File: config.mk
export PLATFORM = asap7
export DESIGN_NAME = interrupt_sequencer
export DESIGN_NICKNAME = d
export VERILOG_FILES = /design/src/rtl/interrupt_sequencer.sv
export SDC_FILE = /design/constraint.sdc
export NUM_CORES = 1
export LEC_CHECK = 0
export ABC_CLOCK_PERIOD_IN_PS = 280
export BUFFER_PORTS_ARGS = -buffer_cell BUFx4_ASAP7_75t_R
export CORE_ASPECT_RATIO = 1.25
export CORE_UTILIZATION = 50
export CORNER = BC
export DETAILED_ROUTE_END_ITERATION = 12
export PLACE_DENSITY = 0.82
export SLEW_MARGIN = 40
export SYNTH_ARGS = -nofsm -noshare
export SYNTH_HDL_FRONTEND = slang
export SYNTH_SLANG_ARGS = --single-unit
File: constraint.sdc
# times in ps, capacitances in fF
create_clock -name clk -period 280 [get_ports clk]
set_input_delay 56 -clock clk [delete_from_list [all_inputs] [get_ports clk]]
set_output_delay 56 -clock clk [all_outputs]
set_load 3 [all_outputs]
File: src/rtl/interrupt_sequencer.sv
// -----------------------------------------------------------------------------
// interrupt_sequencer
//
// Drives the register file through interrupt entry and exit. Request lines are
// latched into a pending set. At an instruction boundary the lowest-numbered
// pending and enabled request is picked. Entry backs up the accumulator, links
// the return address, switches to the vector page, masks all interrupts, and
// then loads the vector PC. On reti the sequencer restores the accumulator, the
// page and the interrupt mask, then loads the PC from the register file's
// return address.
//
// Ports
//   clk, reset              clock; asynchronous active-high reset
//   irq[8:0]                level request lines, bit 0 = highest priority
//   irq_enable[8:0]         interrupt enable mask from the register file
//   page_current[3:0]       current page from the register file
//   pc_current[15:0]        PC of the next instruction
//   return_address[15:0]    register file return address output
//   instr_boundary          control unit sits between instructions
//   reti                    return-from-interrupt decoded (1-cycle pulse)
//   busy                    stalls the control unit
//   r_backup / r_restore    accumulator backup / restore strobes
//   return_address_write/out  return address write strobe and value
//   page_write/out          page write strobe and value
//   interrupt_write/out     interrupt mask write strobe and value
//   pc_load / pc_out        PC load strobe and value
//   irq_ack[8:0]            one-hot acknowledge of the serviced line
//   in_service              a handler sequence is in progress
// -----------------------------------------------------------------------------
module interrupt_sequencer #(
    parameter logic [15:0] VECTOR_BASE   = 16'h0010,
    parameter logic [15:0] VECTOR_STRIDE = 16'h0004,
    parameter logic [3:0]  VECTOR_PAGE   = 4'h0
) (
    input  logic        clk,
    input  logic        reset,
    input  logic [8:0]  irq,
    input  logic [8:0]  irq_enable,
    input  logic [3:0]  page_current,
    input  logic [15:0] pc_current,
    input  logic [15:0] return_address,
    input  logic        instr_boundary,
    input  logic        reti,
    output logic        busy,
    output logic        r_backup,
    output logic        r_restore,
    output logic        return_address_write,
    output logic [15:0] return_address_out,
    output logic        page_write,
    output logic [3:0]  page_out,
    output logic        interrupt_write,
    output logic [8:0]  interrupt_out,
    output logic        pc_load,
    output logic [15:0] pc_out,
    output logic [8:0]  irq_ack,
    output logic        in_service
);

    typedef enum logic [2:0] {
        ST_IDLE,
        ST_BACKUP,
        ST_LINK,
        ST_JUMP,
        ST_SERVICE,
        ST_EXIT,
        ST_RETURN
    } state_t;

    state_t      state_q, state_d;
    logic [8:0]  pending_q, pending_d;
    logic [3:0]  idx_q, idx_d;
    logic [15:0] saved_pc_q, saved_pc_d;
    logic [3:0]  saved_page_q, saved_page_d;
    logic [8:0]  saved_mask_q, saved_mask_d;

    logic [8:0]  candidates;
    logic [3:0]  pick_idx;
    logic [8:0]  ack_onehot;
    logic [15:0] vector_pc;

    // Priority pick: scanning from the top down leaves the lowest set bit.
    always_comb begin
        candidates = pending_q & irq_enable;
        pick_idx   = '0;
        for (int i = 8; i >= 0; i--) begin
            if (candidates[i]) begin
                pick_idx = 4'(i);
            end
        end
    end

    assign ack_onehot = 9'b1 << idx_q;
    assign vector_pc  = VECTOR_BASE + ({12'd0, idx_q} * VECTOR_STRIDE);

    // Next-state logic.
    // NOTE: every signal written here gets a default first, so no path leaves
    // a value unassigned and no latch is inferred.
    always_comb begin
        state_d      = state_q;
        idx_d        = idx_q;
        saved_pc_d   = saved_pc_q;
        saved_page_d = saved_page_q;
        saved_mask_d = saved_mask_q;
        pending_d    = pending_q | irq;

        case (state_q)
            ST_IDLE: begin
                if (instr_boundary && (|candidates)) begin
                    idx_d        = pick_idx;
                    saved_pc_d   = pc_current;
                    saved_page_d = page_current;
                    saved_mask_d = irq_enable;
                    state_d      = ST_BACKUP;
                end
            end
            ST_BACKUP: state_d = ST_LINK;
            ST_LINK:   state_d = ST_JUMP;
            ST_JUMP: begin
                // The acked bit survives when its line is still asserted now.
                pending_d = (pending_q & ~ack_onehot) | irq;
                state_d   = ST_SERVICE;
            end
            ST_SERVICE: begin
                if (reti) begin
                    state_d = ST_EXIT;
                end
            end
            ST_EXIT:   state_d = ST_RETURN;
            ST_RETURN: state_d = ST_IDLE;
            default:   state_d = ST_IDLE;
        endcase
    end

    // Moore output decode; IDLE drives everything to zero.
    always_comb begin
        busy                 = 1'b0;
        r_backup             = 1'b0;
        r_restore            = 1'b0;
        return_address_write = 1'b0;
        return_address_out   = '0;
        page_write           = 1'b0;
        page_out             = '0;
        interrupt_write      = 1'b0;
        interrupt_out        = '0;
        pc_load              = 1'b0;
        pc_out               = '0;
        irq_ack              = '0;
        in_service           = (state_q != ST_IDLE);

        case (state_q)
            ST_BACKUP: begin
                busy     = 1'b1;
                r_backup = 1'b1;
            end
            ST_LINK: begin
                busy                 = 1'b1;
                return_address_write = 1'b1;
                return_address_out   = saved_pc_q;
                page_write           = 1'b1;
                page_out             = VECTOR_PAGE;
                interrupt_write      = 1'b1;
                interrupt_out        = '0;
            end
            ST_JUMP: begin
                busy    = 1'b1;
                pc_load = 1'b1;
                pc_out  = vector_pc;
                irq_ack = ack_onehot;
            end
            ST_EXIT: begin
                busy            = 1'b1;
                r_restore       = 1'b1;
                page_write      = 1'b1;
                page_out        = saved_page_q;
                interrupt_write = 1'b1;
                interrupt_out   = saved_mask_q;
            end
            ST_RETURN: begin
                busy    = 1'b1;
                pc_load = 1'b1;
                pc_out  = return_address;
            end
            default: ;
        endcase
    end

    // NOTE: state registers use non-blocking assignments so every flop samples
    // the pre-edge value of the others, independent of statement order.
    // NOTE: all state, the pending set and the saved context included, is
    // cleared by reset so a reset mid-sequence leaves no stale request behind.
    always_ff @(posedge clk or posedge reset) begin
        if (reset) begin
            state_q      <= ST_IDLE;
            pending_q    <= '0;
            idx_q        <= '0;
            saved_pc_q   <= '0;
            saved_page_q <= '0;
            saved_mask_q <= '0;
        end else begin
            state_q      <= state_d;
            pending_q    <= pending_d;
            idx_q        <= idx_d;
            saved_pc_q   <= saved_pc_d;
            saved_page_q <= saved_page_d;
            saved_mask_q <= saved_mask_d;
        end
    end

endmodule

File: asap7_excerpts/config.mk
# Excerpt of asap7/config.mk
# The design's config.mk overrides what is set with ?=.
export DONT_USE_CELLS          = *x1p*_ASAP7* *xp*_ASAP7*
export DONT_USE_CELLS          += SDF* ICG*
export IO_PLACER_H             ?= M4
export IO_PLACER_V             ?= M5
export PLACE_DENSITY ?= 0.60
export MIN_ROUTING_LAYER       ?= M2
export MIN_CLK_ROUTING_LAYER   ?= M4
export MAX_ROUTING_LAYER       ?= M7
File: asap7_excerpts/tech.lef
# Excerpt of asap7/lef/asap7_tech_1x_201209.lef
LAYER M1
  TYPE ROUTING ;
  DIRECTION VERTICAL ;
  PITCH 0.036 ;
  WIDTH 0.018 ;
END M1
LAYER M2
  TYPE ROUTING ;
  DIRECTION HORIZONTAL ;
  WIDTH 0.018 ;
  PITCH 0.045 0.036 ;
END M2
LAYER M3
  TYPE ROUTING ;
  DIRECTION VERTICAL ;
  PITCH 0.036 ;
  WIDTH 0.018 ;
END M3
LAYER M4
  TYPE ROUTING ;
  DIRECTION HORIZONTAL ;
  PITCH 0.048 ;
  WIDTH 0.024 ;
END M4
LAYER M5
  TYPE ROUTING ;
  DIRECTION VERTICAL ;
  PITCH 0.048 ;
  WIDTH 0.024 ;
END M5
LAYER M6
  TYPE ROUTING ;
  DIRECTION HORIZONTAL ;
  PITCH 0.064 ;
  WIDTH 0.032 ;
END M6
LAYER M7
  TYPE ROUTING ;
  DIRECTION VERTICAL ;
  PITCH 0.064 ;
  WIDTH 0.032 ;
  TYPE ROUTING ;
  DIRECTION VERTICAL ;
END M7
# Excerpt of asap7/lef/asap7sc7p5t_28_R_1x_220121a.lef
SITE asap7sc7p5t
  CLASS CORE ;
  SIZE 0.054 BY 0.270 ;
END asap7sc7p5t
File: asap7_excerpts/setRC.tcl
# Excerpt of asap7/setRC.tcl
# Resistance in kohm and capacitance in fF, per um of wire. Final timing uses extracted values instead.
set_layer_rc -layer M2 -resistance 4.62311E-02 -capacitance 1.84542E-01
set_layer_rc -layer M3 -resistance 3.63251E-02 -capacitance 1.53955E-01
set_layer_rc -layer M4 -resistance 2.03083E-02 -capacitance 1.89434E-01
set_layer_rc -layer M5 -resistance 1.93005E-02 -capacitance 1.71593E-01
set_layer_rc -layer M6 -resistance 1.18619E-02 -capacitance 1.76146E-01
set_layer_rc -layer M7 -resistance 1.25311E-02 -capacitance 1.47030E-01
set_wire_rc -signal -resistance 3.23151E-02 -capacitance 1.73323E-01
set_wire_rc -clock -resistance 5.13971E-02 -capacitance 1.44549E-01
File: asap7_excerpts/cells.lib
/* Excerpt of the cell library that the flow read, with its values unchanged. It holds, for a
   selection of cell families, the type with the most total area after synthesis of run 1. Some
   cells of the worst setup path after synthesis of run 1 are included. Some of that path's arcs
   have their delay table, with only the index points near the path's slews and loads. Further
   tables are examples, with their first few index points only. All files have the units and
   conditions of the first. Everything else is left out. */
/* asap7/lib/NLDM/asap7sc7p5t_AO_RVT_FF_nldm_211120.lib.gz */
library (asap7sc7p5t_AO_RVT_FF_nldm_211120) {
  delay_model : table_lookup;
  capacitive_load_unit (1,ff);
  leakage_power_unit : "1pW";
  time_unit : "1ps";
  voltage_unit : "1V";
  nom_temperature : 0;
  nom_voltage : 0.77;
  operating_conditions (PVT_0P77V_0C) {
    process : 1;
    temperature : 0;
    voltage : 0.77;
  }
  cell (AO21x1_ASAP7_75t_R) {
    area : 0.08748;
    leakage_power () {
      value : 82.0151;
    }
    pin (Y) {
      direction : output;
      function : "(A1 * A2) + (B)";
    }
    pin (A1) {
      direction : input;
      capacitance : 0.620008;
      rise_capacitance : 0.620008;
      fall_capacitance : 0.611597;
    }
    pin (A2) {
      direction : input;
      capacitance : 0.634173;
      rise_capacitance : 0.634173;
      fall_capacitance : 0.634001;
    }
    pin (B) {
      direction : input;
      capacitance : 0.634463;
      rise_capacitance : 0.626818;
      fall_capacitance : 0.634463;
    }
  }
}
/* asap7/lib/NLDM/asap7sc7p5t_INVBUF_RVT_FF_nldm_220122.lib.gz */
library (asap7sc7p5t_INVBUF_RVT_FF_nldm_211120) {
  lu_table_template (delay_template_7x7_x1) {
    variable_1 : input_net_transition;
    variable_2 : total_output_net_capacitance;
  }
  cell (BUFx2_ASAP7_75t_R) {
    area : 0.0729;
    pin (Y) {
      direction : output;
      function : "A";
      timing () {
        related_pin : "A";
        timing_sense : positive_unate;
        timing_type : combinational;
        cell_fall (delay_template_7x7_x1) {
          index_1 ("5, 10, 20, 40");
          index_2 ("2.88, 5.76, 11.52");
          values ( \
            "15.6055, 19.421, 26.363", \
            "17.2451, 21.0313, 27.9712", \
            "20.3794, 24.1683, 31.066", \
            "25.2633, 29.1814, 36.1697" \
          );
        }
      }
    }
    pin (A) {
      direction : input;
      capacitance : 0.577042;
      rise_capacitance : 0.577042;
      fall_capacitance : 0.576706;
    }
  }
  cell (INVx1_ASAP7_75t_R) {
    area : 0.04374;
    pin (Y) {
      direction : output;
      function : "!A";
      timing () {
        related_pin : "A";
        timing_sense : negative_unate;
        timing_type : combinational;
        cell_rise (delay_template_7x7_x1) {
          index_1 ("10, 20, 40, 80");
          index_2 ("2.88, 5.76");
          values ( \
            "12.5882, 20.1878", \
            "16.0743, 23.6779", \
            "21.4407, 30.6086", \
            "28.861, 41.2033" \
          );
        }
        cell_fall (delay_template_7x7_x1) {
          index_1 ("20, 40, 80");
          index_2 ("2.88, 5.76");
          values ( \
            "14.3589, 21.2492", \
            "18.6943, 27.2499", \
            "24.021, 35.6269" \
          );
        }
      }
    }
    pin (A) {
      direction : input;
      capacitance : 0.683716;
      rise_capacitance : 0.683678;
      fall_capacitance : 0.683716;
    }
  }
}
/* asap7/lib/NLDM/asap7sc7p5t_OA_RVT_FF_nldm_211120.lib.gz */
library (asap7sc7p5t_OA_RVT_FF_nldm_211120) {
  cell (OA21x2_ASAP7_75t_R) {
    area : 0.10206;
    leakage_power () {
      value : 118.393;
    }
    pin (Y) {
      direction : output;
      function : "(A1 * B) + (A2 * B)";
    }
    pin (A1) {
      direction : input;
      capacitance : 0.618357;
      rise_capacitance : 0.61012;
      fall_capacitance : 0.618357;
    }
    pin (A2) {
      direction : input;
      capacitance : 0.64849;
      rise_capacitance : 0.64849;
      fall_capacitance : 0.648421;
    }
    pin (B) {
      direction : input;
      capacitance : 0.636321;
      rise_capacitance : 0.636321;
      fall_capacitance : 0.629252;
    }
  }
}
/* asap7/lib/NLDM/asap7sc7p5t_SIMPLE_RVT_FF_nldm_211120.lib.gz */
library (asap7sc7p5t_SIMPLE_RVT_FF_nldm_250407) {
  lu_table_template (delay_template_7x7) {
    variable_1 : input_net_transition;
    variable_2 : total_output_net_capacitance;
  }
  cell (OR3x1_ASAP7_75t_R) {
    area : 0.08748;
    pin (Y) {
      direction : output;
      function : "(A) + (B) + (C)";
      timing () {
        related_pin : "A";
        timing_sense : positive_unate;
        timing_type : combinational;
        cell_fall (delay_template_7x7) {
          index_1 ("20, 40");
          index_2 ("0.72, 1.44, 2.88");
          values ( \
            "22.079, 24.6317, 28.8915", \
            "26.5332, 29.1725, 33.542" \
          );
        }
      }
    }
    pin (A) {
      direction : input;
      capacitance : 0.653695;
      rise_capacitance : 0.653695;
      fall_capacitance : 0.652467;
    }
    pin (B) {
      direction : input;
      capacitance : 0.613187;
      rise_capacitance : 0.60146;
      fall_capacitance : 0.613187;
    }
    pin (C) {
      direction : input;
      capacitance : 0.646268;
      rise_capacitance : 0.633163;
      fall_capacitance : 0.646268;
    }
  }
}
/* asap7/lib/NLDM/asap7sc7p5t_SEQ_RVT_FF_nldm_220123.lib */
library (asap7sc7p5t_SEQ_RVT_FF_nldm_220123) {
  lu_table_template (delay_template_7x7) {
    variable_1 : input_net_transition;
    variable_2 : total_output_net_capacitance;
  }
  power_lut_template (passive_power_template_7x1) {
    variable_1 : input_transition_time;
  }
  cell (DFFASRHQNx1_ASAP7_75t_R) {
    area : 0.37908;
    leakage_power () {
      value : 190.671;
    }
    pin (QN) {
      direction : output;
      function : "IQN";
      timing () {
        related_pin : "CLK";
        timing_sense : non_unate;
        timing_type : rising_edge;
        cell_rise (delay_template_7x7) {
          index_1 ("5, 10, 20");
          index_2 ("1.44, 2.88, 5.76, 11.52");
          values ( \
            "40.4758, 46.3054, 55.9834, 72.4464", \
            "42.001, 47.8334, 57.5094, 74.0094", \
            "44.7092, 50.5411, 60.2201, 76.7139" \
          );
        }
      }
    }
    pin (CLK) {
      direction : input;
      capacitance : 0.503152;
      rise_capacitance : 0.503152;
      fall_capacitance : 0.502958;
      internal_power () {
        when : "(!D * !RESETN * !SETN * !QN)";
        rise_power (passive_power_template_7x1) {
          index_1 ("5, 10");
          values ( \
            "0.3345, 0.32966" \
          );
        }
      }
    }
    pin (D) {
      direction : input;
      capacitance : 0.623429;
      rise_capacitance : 0.623429;
      fall_capacitance : 0.620511;
    }
    pin (RESETN) {
      direction : input;
      capacitance : 0.802909;
      rise_capacitance : 0.802909;
      fall_capacitance : 0.800303;
    }
    pin (SETN) {
      direction : input;
      capacitance : 1.16446;
      rise_capacitance : 1.16211;
      fall_capacitance : 1.16446;
    }
    ff (IQN,IQNN) {
      clear : "!SETN";
      clocked_on : "CLK";
      next_state : "!D";
      preset : "!RESETN";
    }
  }
}
; ---- Cells and area after synthesis of run 1, for the excerpt's cell types
[synth_cells_by_type]
columns = cell_type, n, area_um2
row1 = DFFASRHQNx1, 45, 17.059
row2 = AO21x1, 32, 2.799
row3 = OA21x2, 27, 2.756
row4 = INVx1, 55, 2.406
row5 = BUFx2, 10, 0.729
row6 = OR3x1, 4, 0.350
row7 = types not in the excerpt (24), 115, 11.664
row8 = all cells, 288, 37.762

; ---- Slew, load and delay along the worst setup path after synthesis of run 1
; Ideal clock, no wire load.
[synth_launch]
kind = reg2out
launch_clock_arrival_ps = 0.0
[synth_arcs]
columns = cell_type, pins, edge_in_out, input_transition_ps, fanout, load_cap_fF, cell_delay_ps, t_out_ps
row1 = DFFASRHQNx1, CLK to QN, rise to rise, 0.0, 6, 3.93, 48.3, 48.3
row2 = INVx1, A to Y, rise to fall, 33.4, 8, 4.67, 22.2, 70.6
row3 = OR3x1, A to Y, fall to fall, 29.2, 1, 0.58, 23.6, 94.2
row4 = BUFx2, A to Y, fall to fall, 8.4, 9, 9.34, 24.8, 119.0
row5 = BUFx2, A to Y, fall to fall, 25.9, 10, 10.60, 31.5, 150.5
row6 = INVx1, A to Y, fall to rise, 29.2, 1, 3.00, 18.9, 169.4
[synth_capture]
arrival_time_ps = 169.4
t_required_ps = 224.0
setup_slack_ps = 54.6

==> metrics.log, run 1 <==
[metrics] result of the run: finished clean
[metrics] WP data arrival: 212 ps
[metrics] internal power: 0.000835 W
[metrics] combinational power share: 55.4%
[metrics] post-synthesis instance area: 37.8 um2
[metrics] number of detailed-routing iterations run before antenna repair: 2
[metrics] clock latency reported for the late side of the worst-skew pair: 40 ps
[metrics] residual overflow from global routing: 0
[metrics] Total Power: 0.00134 W
[metrics] tightest hold margin: 27.4 ps
[metrics] area added between synthesis and finish: 42.7%
[metrics] proportion of layout cells with a drive suffix above 1: 43.7%
[metrics] total power divided by cell area: 24,900 nW/um2
[metrics] top cells by count, synth: INVx1_ASAP7_75t_R, DFFASRHQNx1_ASAP7_75t_R, AO21x1_ASAP7_75t_R, NOR2x1_ASAP7_75t_R, OA21x2_ASAP7_75t_R
[metrics] fraction of synthesis flops using an asynchronous set or reset pin: 100%
[metrics] maximum buffer depth of the clock tree: 2
[metrics] First DRT Iteration DRCs: 104
[metrics] area of the die: 114 um2
[metrics] portion of the clock cycle consumed by the worst path in the final layout: 95.7%
[metrics] IO buf count: 119
[metrics] global-route layer with the greatest usage: M2
[metrics] crit path launch type: flip-flop
[metrics] unrepaired setup endpoints after global routing: no
[metrics] primary flip-flop cell chosen by synthesis mapping: DFFASRHQNx1_ASAP7_75t_R
[metrics] routing usage on M4: 4.52%
[metrics] first-pass GRT wire length: 1410 um
[metrics] Final Skew: 4.56 ps
[metrics] number of diodes: 0
[metrics] Detail Placement HPWL: 672 um
[metrics] max frequency: 3730 MHz
[metrics] count leader, synth: INVx1_ASAP7_75t_R
[metrics] pin count of the biggest net entering global routing: 34
[metrics] library cell with the largest summed area after synthesis: DFFASRHQNx1_ASAP7_75t_R
[metrics] die boundary height: 11.7 um
[metrics] time the final worst path needs with I/O delays and setup: 268 ps
[metrics] final routed DRC violation total: 0
[metrics] post-synthesis instance total: 288
[metrics] category of the critical setup timing path: reg -> out
[metrics] Placed Instances: 510
[metrics] fraction of power spent switching nets: 37.8%
[metrics] TritonCTS clock tree: done
[metrics] CTS buffer count: 5
[metrics] total wire length: 847 um
[metrics] transition time at the pin with the least slew margin: 126 ps
[metrics] Root Buffer Master: BUFx2_ASAP7_75t_R
[metrics] final cell count without fillers: 521
[metrics] number of nets with antenna violations after routing: 0
[metrics] CTS Hold Bufs: 0
[metrics] type of destination of the critical path: primary output
[metrics] final routed wire length divided by cell count: 1.63 um
[metrics] share of Yosys cell area claimed by the top area cell type: 45.2%
[metrics] required time reported for the critical path endpoint: 224 ps
[metrics] Setup TNS Final: 0 ps
[metrics] Max-cap violations: 0
[metrics] Slew Limit Fails: 0
[metrics] Core Box Area: 73.0 um2
[metrics] net switching power: 0.000507 W
[metrics] total of endpoints with negative setup slack in the final report: 0
[metrics] initial standard-cell utilization of the core: 51.7%
[metrics] count of clock tree sinks: 45
[metrics] total number of yosys warnings: 1
[metrics] total routing resource utilization after global routing: 9.36%
[metrics] post-synthesis cell type count: 30
[metrics] delay of the slowest cell on the worst path: 48 ps
[metrics] number of nets in the layout: 509
[metrics] class of the most critical hold timing path: in -> reg
[metrics] Ports: 120
[metrics] critical path's slowest cell: DFFASRHQNx1_ASAP7_75t_R
[metrics] clock share of power: 9.5%
[metrics] post-synthesis sequential area ratio: 45.2%
[metrics] maximum vdd ir drop: 0.00478 V
[metrics] fillcell total: 419
[metrics] vias per std cell: 5.93
[metrics] peak fanout along the critical path: 6
[metrics] sum of buffers and inverters on the critical path: 2
[metrics] CP most frequent cell: AND3x1_ASAP7_75t_R
[metrics] total number of vias: 3,088
[metrics] top cells by area, synth: DFFASRHQNx1_ASAP7_75t_R, AO21x1_ASAP7_75t_R, OA21x2_ASAP7_75t_R
[metrics] post-synthesis average cell area: 0.131 um2
[metrics] gp weighted congestion: 0.565
[metrics] maximum level of the CTS H-tree: 2
[metrics] flip-flop and latch count after synthesis: 45
[metrics] final hold violations: 0
[metrics] kind of cell adding the most delay to the critical path: simple AND/OR/NAND/NOR gates
[metrics] CP cell instances: INVx1 > AND3x1 > AND3x1 > AND3x1 > BUFx4
[metrics] final standard cell utilization of the core: 73.8%
[metrics] max_slew headroom: 60.6%
[metrics] via count of the first global-routing pass: 2,976
[metrics] post-CTS clock slew at the launch and capture registers of the worst setup and hold paths: 29 ps
[metrics] M3 track demand over resource in global routing: 18.4%
[metrics] cell row count: 35
[metrics] Die Width: 9.77 um
[metrics] global routing usage on M2: 19.4%
[metrics] power share of the sequential group: 35.1%
[metrics] static leakage: 29.4 nW
layout make-up:
class                           count  area [um2]  share of cell area (%)
Clock buffer                        6       0.598                    1.11
Clock inverter                      1      0.0729                   0.135
Inverter                           58        2.60                    4.82
Multi-Input combinational cell    168        16.5                    30.7
Sequential cell                    45        17.1                    31.7
Tap cell                           70        2.04                    3.79
Tie cell                           45        1.97                    3.65
Timing Repair Buffer              128        13.0                    24.1
sequential cells by signal, summed over array words and instances (netlist names):
| register | cells |
|---|---|
| idx_q | 4 |
| pending_q | 9 |
| saved_mask_q | 9 |
| saved_page_q | 4 |
| saved_pc_q | 16 |
| state_q | 3 |
repair_timing:
action | CTS | global route
endpoints found under the setup margin | 13 | 3
setup buffers | 4 | 0
gates resized for setup | 1 | 1
logic make-up after synthesis:
| logic type | Yosys count | share of synthesized area (%) |
|---|---|---|
| XOR/XNOR | 1 | 0.425 |
| AND/OR/NAND/NOR | 79 | 19.0 |
| other | 1 | 0.116 |
| AO/OA/AOI/OAI | 88 | 24.3 |
| flip-flops | 45 | 45.2 |
| buffers and inverters | 74 | 10.9 |
stage by stage:
stage | cell area [um2] | worst slack (ps)
finish | 53.9 | 12.0
global route | 53.9 | 5.85
CTS | 53.9 | 6.98
detailed placement | 52.8 | 38.8
global placement | 52.8 | 42.1
floorplan | 39.7 | 54.6
cells in the final DEF (no fill, tap or decap), types with 5 or more instances in the layout:
cell / Yosys / final
AND3x1_ASAP7_75t_R: 18 / 17
INVx1_ASAP7_75t_R: 55 / 54
OA21x2_ASAP7_75t_R: 27 / 27
AOI21x1_ASAP7_75t_R: 6 / 6
DFFASRHQNx1_ASAP7_75t_R: 45 / 45
TIEHIx1_ASAP7_75t_R: 1 / 45
BUFx4_ASAP7_75t_R: 0 / 119
BUFx2_ASAP7_75t_R: 10 / 5
BUFx3_ASAP7_75t_R: 3 / 8
AND2x2_ASAP7_75t_R: 16 / 16
NOR2x1_ASAP7_75t_R: 30 / 30
OAI21x1_ASAP7_75t_R: 8 / 8
AO21x1_ASAP7_75t_R: 32 / 32
routing by layer:
layer | wire length, um | up-vias | part of all wire (%)
M1 | - | 1208 | -
M2 | 279 | 1592 | 33
M3 | 396 | 234 | 47
M4 | 121 | 54 | 14
M5 | 50 | 0 | 5.9
M6 | 0 | 0 | 0
M7 | 0 | - | 0
tightest hold or removal path, delay by kind of cell:
kind	cells	cell delay, ps
buffers and inverters	2	22
AOI/OAI and AO/OA	1	5
worst paths after layout:
check                                             from                     endpoint  slack [ps]  cells after the start
worst min register to register  pending_q[8]$_DFF_PP0_       pending_q[8]$_DFF_PP0_          39                      1
worst max register to register  pending_q[4]$_DFF_PP0_         idx_q[1]$_DFFE_PP0P_          52                      6
worst min-delay path                            irq[8]       pending_q[8]$_DFF_PP0_          27                      3
worst max-delay path            state_q[1]$_DFFE_PP0P_                   irq_ack[4]          12                      5
max in group asynchronous                        reset  saved_mask_q[3]$_DFFE_PP0P_         165                      3
min in group asynchronous                        reset  saved_page_q[2]$_DFFE_PP0P_          45                      2
power by group through the flow:
stage / clock network, W / logic (W) / registers [W]
after detailed placement: 0 / 0.000720 / 0.000488
after floorplan: 0 / 0.000541 / 0.000473
after global placement: 0 / 0.000716 / 0.000486
after global routing: 0.000134 / 0.000777 / 0.000477
after CTS: 0.000129 / 0.000747 / 0.000470
final: 0.000128 / 0.000743 / 0.000471
Note: power is estimated with default switching activity, not from simulation.
==> inputs of run 2 (changes only) <==
--- a/config.mk
+++ b/config.mk
@@ -7,12 +7,13 @@
 export LEC_CHECK = 0
 export ABC_CLOCK_PERIOD_IN_PS = 280
 export BUFFER_PORTS_ARGS = -buffer_cell BUFx4_ASAP7_75t_R
-export CORE_ASPECT_RATIO = 1.25
-export CORE_UTILIZATION = 50
+export CELL_PAD_IN_SITES_DETAIL_PLACEMENT = 0
+export CELL_PAD_IN_SITES_GLOBAL_PLACEMENT = 2
+export CORE_UTILIZATION = 32
 export CORNER = BC
 export DETAILED_ROUTE_END_ITERATION = 12
-export PLACE_DENSITY = 0.82
-export SLEW_MARGIN = 40
+export PLACE_DENSITY_LB_ADDON = 0.1
+export SLEW_MARGIN = 20
 export SYNTH_ARGS = -nofsm -noshare
 export SYNTH_HDL_FRONTEND = slang
 export SYNTH_SLANG_ARGS = --single-unit
==> run 2 against run 1 <==
Effect of this change:
- first-iteration DRC count is 37% lower
- cell count rose by 1.7%
- non-clock buffer count did not move
- largest cell class unchanged
- worst setup slack lost 2.0 ps
- sequential share of layout area is 0.20 points lower
==> metrics.log, run 2 (synthesis gave the netlist of run 1 again) <==
[metrics] transition time at the pin with the least slew margin: 109 ps (-17.1 ps)
[metrics] gp weighted congestion: 0.521 (-7.9%)
[metrics] crit path launch type: flip-flop
[metrics] max_slew headroom: 66.0% (+5.4 points)
[metrics] fillcell total: 678 (+62%)
[metrics] post-CTS clock slew at the launch and capture registers of the worst setup and hold paths: 20 ps (-10 ps)
[metrics] total wire length: 925 um (+9.2%)
[metrics] type of destination of the critical path: primary output
[metrics] total power divided by cell area: 25,100 nW/um2 (+0.82%)
[metrics] category of the critical setup timing path: reg -> out
[metrics] number of diodes: 0 (unchanged)
[metrics] Setup TNS Final: 0 ps (unchanged)
[metrics] number of detailed-routing iterations run before antenna repair: 3 (+1)
[metrics] CTS buffer count: 5 (unchanged)
[metrics] maximum buffer depth of the clock tree: 2 (unchanged)
[metrics] die boundary height: 12.9 um (+9.8%)
[metrics] Core Box Area: 114 um2 (+56%)
[metrics] First DRT Iteration DRCs: 66 (-37%)
[metrics] Ports: 120 (unchanged)
[metrics] M2 WL: 355 um (+27%)
[metrics] final hold violations: 0 (unchanged)
[metrics] max FFs per register: 16 (unchanged)
[metrics] portion of the clock cycle consumed by the worst path in the final layout: 96.4% (+0.71 points)
[metrics] delay of the slowest cell on the worst path: 50 ps (+2 ps)
[metrics] number of nets in the layout: 509 (unchanged)
[metrics] CTS Hold Bufs: 0 (unchanged)
[metrics] Root Buffer Master: BUFx4_ASAP7_75t_R
[metrics] final worst setup slack: 10.0 ps (-2.00 ps)
[metrics] peak fanout along the critical path: 8 (+2)
[metrics] area of the die: 165 um2 (+45%)
[metrics] final routed wire length divided by cell count: 1.75 um (+7.4%)
[metrics] cell row count: 39 (+11%)
[metrics] Biggest register: saved_pc_q
[metrics] IO buf count: 119 (unchanged)
[metrics] time the final worst path needs with I/O delays and setup: 270 ps (+2.00 ps)
[metrics] total number of vias: 3,065 (-0.74%)
[metrics] final routed DRC violation total: 0 (unchanged)
[metrics] critical path's slowest cell: DFFASRHQNx1_ASAP7_75t_R
[metrics] biggest regs: saved_pc_q: 16 flops, pending_q: 9 flops, saved_mask_q: 9 flops
[metrics] TritonCTS clock tree: done
[metrics] most frequent standard cell in the layout excluding fill and tap cells: BUFx4_ASAP7_75t_R
[metrics] total routing resource utilization after global routing: 6.86% (-2.5 points)
[metrics] Die Width: 12.9 um (+32%)
[metrics] CP most frequent cell: AND3x1_ASAP7_75t_R
[metrics] first-pass GRT wire length: 1450 um (+2.9%)
[metrics] initial standard-cell utilization of the core: 33.2% (-19 points)
[metrics] vias per std cell: 5.78 (-2.4%)
[metrics] WP data arrival: 214 ps (+2 ps)
[metrics] highest-count cells in the layout ignoring fill and taps: BUFx4_ASAP7_75t_R, INVx1_ASAP7_75t_R, DFFASRHQNx1_ASAP7_75t_R, TIEHIx1_ASAP7_75t_R, AO21x1_ASAP7_75t_R
[metrics] total of endpoints with negative setup slack in the final report: 0 (unchanged)
[metrics] kind of cell adding the most delay to the critical path: simple AND/OR/NAND/NOR gates
[metrics] maximum level of the CTS H-tree: 2 (unchanged)
[metrics] Slew Limit Fails: 0 (unchanged)
[metrics] via count of the first global-routing pass: 2,963 (-0.44%)
[metrics] CP cell instances: INVx2 > AND3x1 > AND3x1 > AND3x1 > BUFx4
[metrics] Max-cap violations: 0 (unchanged)
[metrics] maximum vdd ir drop: 0.00729 V (+52%)
[metrics] proportion of layout cells with a drive suffix above 1: 43.8% (+0.12 points)
[metrics] unrepaired setup endpoints after global routing: no
[metrics] clock latency reported for the late side of the worst-skew pair: 43 ps (+3 ps)
[metrics] class of the most critical hold timing path: in -> reg
[metrics] Detail Placement HPWL: 705 um (+4.9%)
[metrics] sum of buffers and inverters on the critical path: 2 (unchanged)
[metrics] required time reported for the critical path endpoint: 224 ps (about the same)
[metrics] number of nets with antenna violations after routing: 0 (unchanged)
[metrics] count of clock tree sinks: 45 (unchanged)
[metrics] max frequency: 3700 MHz (-0.74%)
[metrics] result of the run: finished clean
[metrics] M3 wire length: 426 um (+7.6%)
[metrics] static leakage: 29.5 nW (+0.33%)
[metrics] pin count of the biggest net entering global routing: 46 (+35%)
[metrics] area added between synthesis and finish: 43.6%
[metrics] placement-stage worst setup slack: 36.1 ps (-2.75 ps)
[metrics] Final Skew: 2.32 ps (-2.24 ps)
[metrics] residual overflow from global routing: 0 (unchanged)
[metrics] M4 Wirelength: 99 um (-18%)
[run 2: power breakdown]
| part | total (W) | internal (W) | switching (W) |
|---|---|---|---|
| clock network | 0.000147 | 0.0000632 | 0.0000839 |
| registers | 0.000471 | 0.000386 | 0.0000859 |
| logic | 0.000743 | 0.000398 | 0.000344 |
[run 2: per-layer routing]
layer  global-route usage (%)  share of wire (%)  vias up
M7                          0                  0        -
M6                          0                  0        0
M5                       2.50                4.6        0
M4                       3.58                 11       65
M3                       12.8                 46      180
M2                       15.1                 38     1611
M1                          -                  -     1209
[run 2: worst reg2reg max path, stage delays in order (launching register included)]
cell and delay, ps:
DFFASRHQNx1_ASAP7_75t_R 51, INVx2_ASAP7_75t_R 11, AO22x1_ASAP7_75t_R 22, OR5x2_ASAP7_75t_R 43
BUFx3_ASAP7_75t_R 30, OA211x2_ASAP7_75t_R 45, AOI21x1_ASAP7_75t_R 9
[run 2: final timing paths]
kind	startpoint	slack, ps	end	depth (start not counted)
min in group asynchronous	reset	46	saved_page_q[1]$_DFFE_PP0P_	3
hold / removal	irq[6]	25	pending_q[6]$_DFF_PP0_	3
setup reg to reg	pending_q[5]$_DFF_PP0_	56	idx_q[1]$_DFFE_PP0P_	6
setup / recovery	state_q[0]$_DFFE_PP0P_	10	irq_ack[6]	5
hold reg to reg	pending_q[8]$_DFF_PP0_	38	pending_q[8]$_DFF_PP0_	1
max in group asynchronous	reset	206	pending_q[4]$_DFF_PP0_	3
[run 2: what timing repair did]
action                                  CTS  global route
setup buffers                             2             0
resized for setup                         1             1
endpoints found under the setup margin   17             3
endpoints found under the hold margin     0             0
[run 2: cell type report]
type | instances | area [um2] | area share [%]
timing repair buffer | 128 | 12.9 | 23.9
tap | 78 | 2.27 | 4.19
sequential | 45 | 17.1 | 31.5
clock inverter | 2 | 0.160 | 0.296
multi-input combinational | 168 | 16.5 | 30.5
inverter | 58 | 2.61 | 4.81
clock buffer | 6 | 0.685 | 1.26
tie | 45 | 1.97 | 3.63
[run 2: per-stage QoR]
stage	power, W	cell area [um2]	util (%)	std cells	hold slack [ps]
3_5_place_dp	0.00122	53.2	46.8	520	38.8
5_1_grt	0.00141	54.2	47.7	530	23.0
2_1_floorplan	0.00101	39.7	-	332	36.8
3_3_place_gp	0.00122	53.2	46.8	520	38.1
4_1_cts	0.00137	54.2	47.7	530	24.3
6_report	0.00136	54.2	47.7	530	25.4
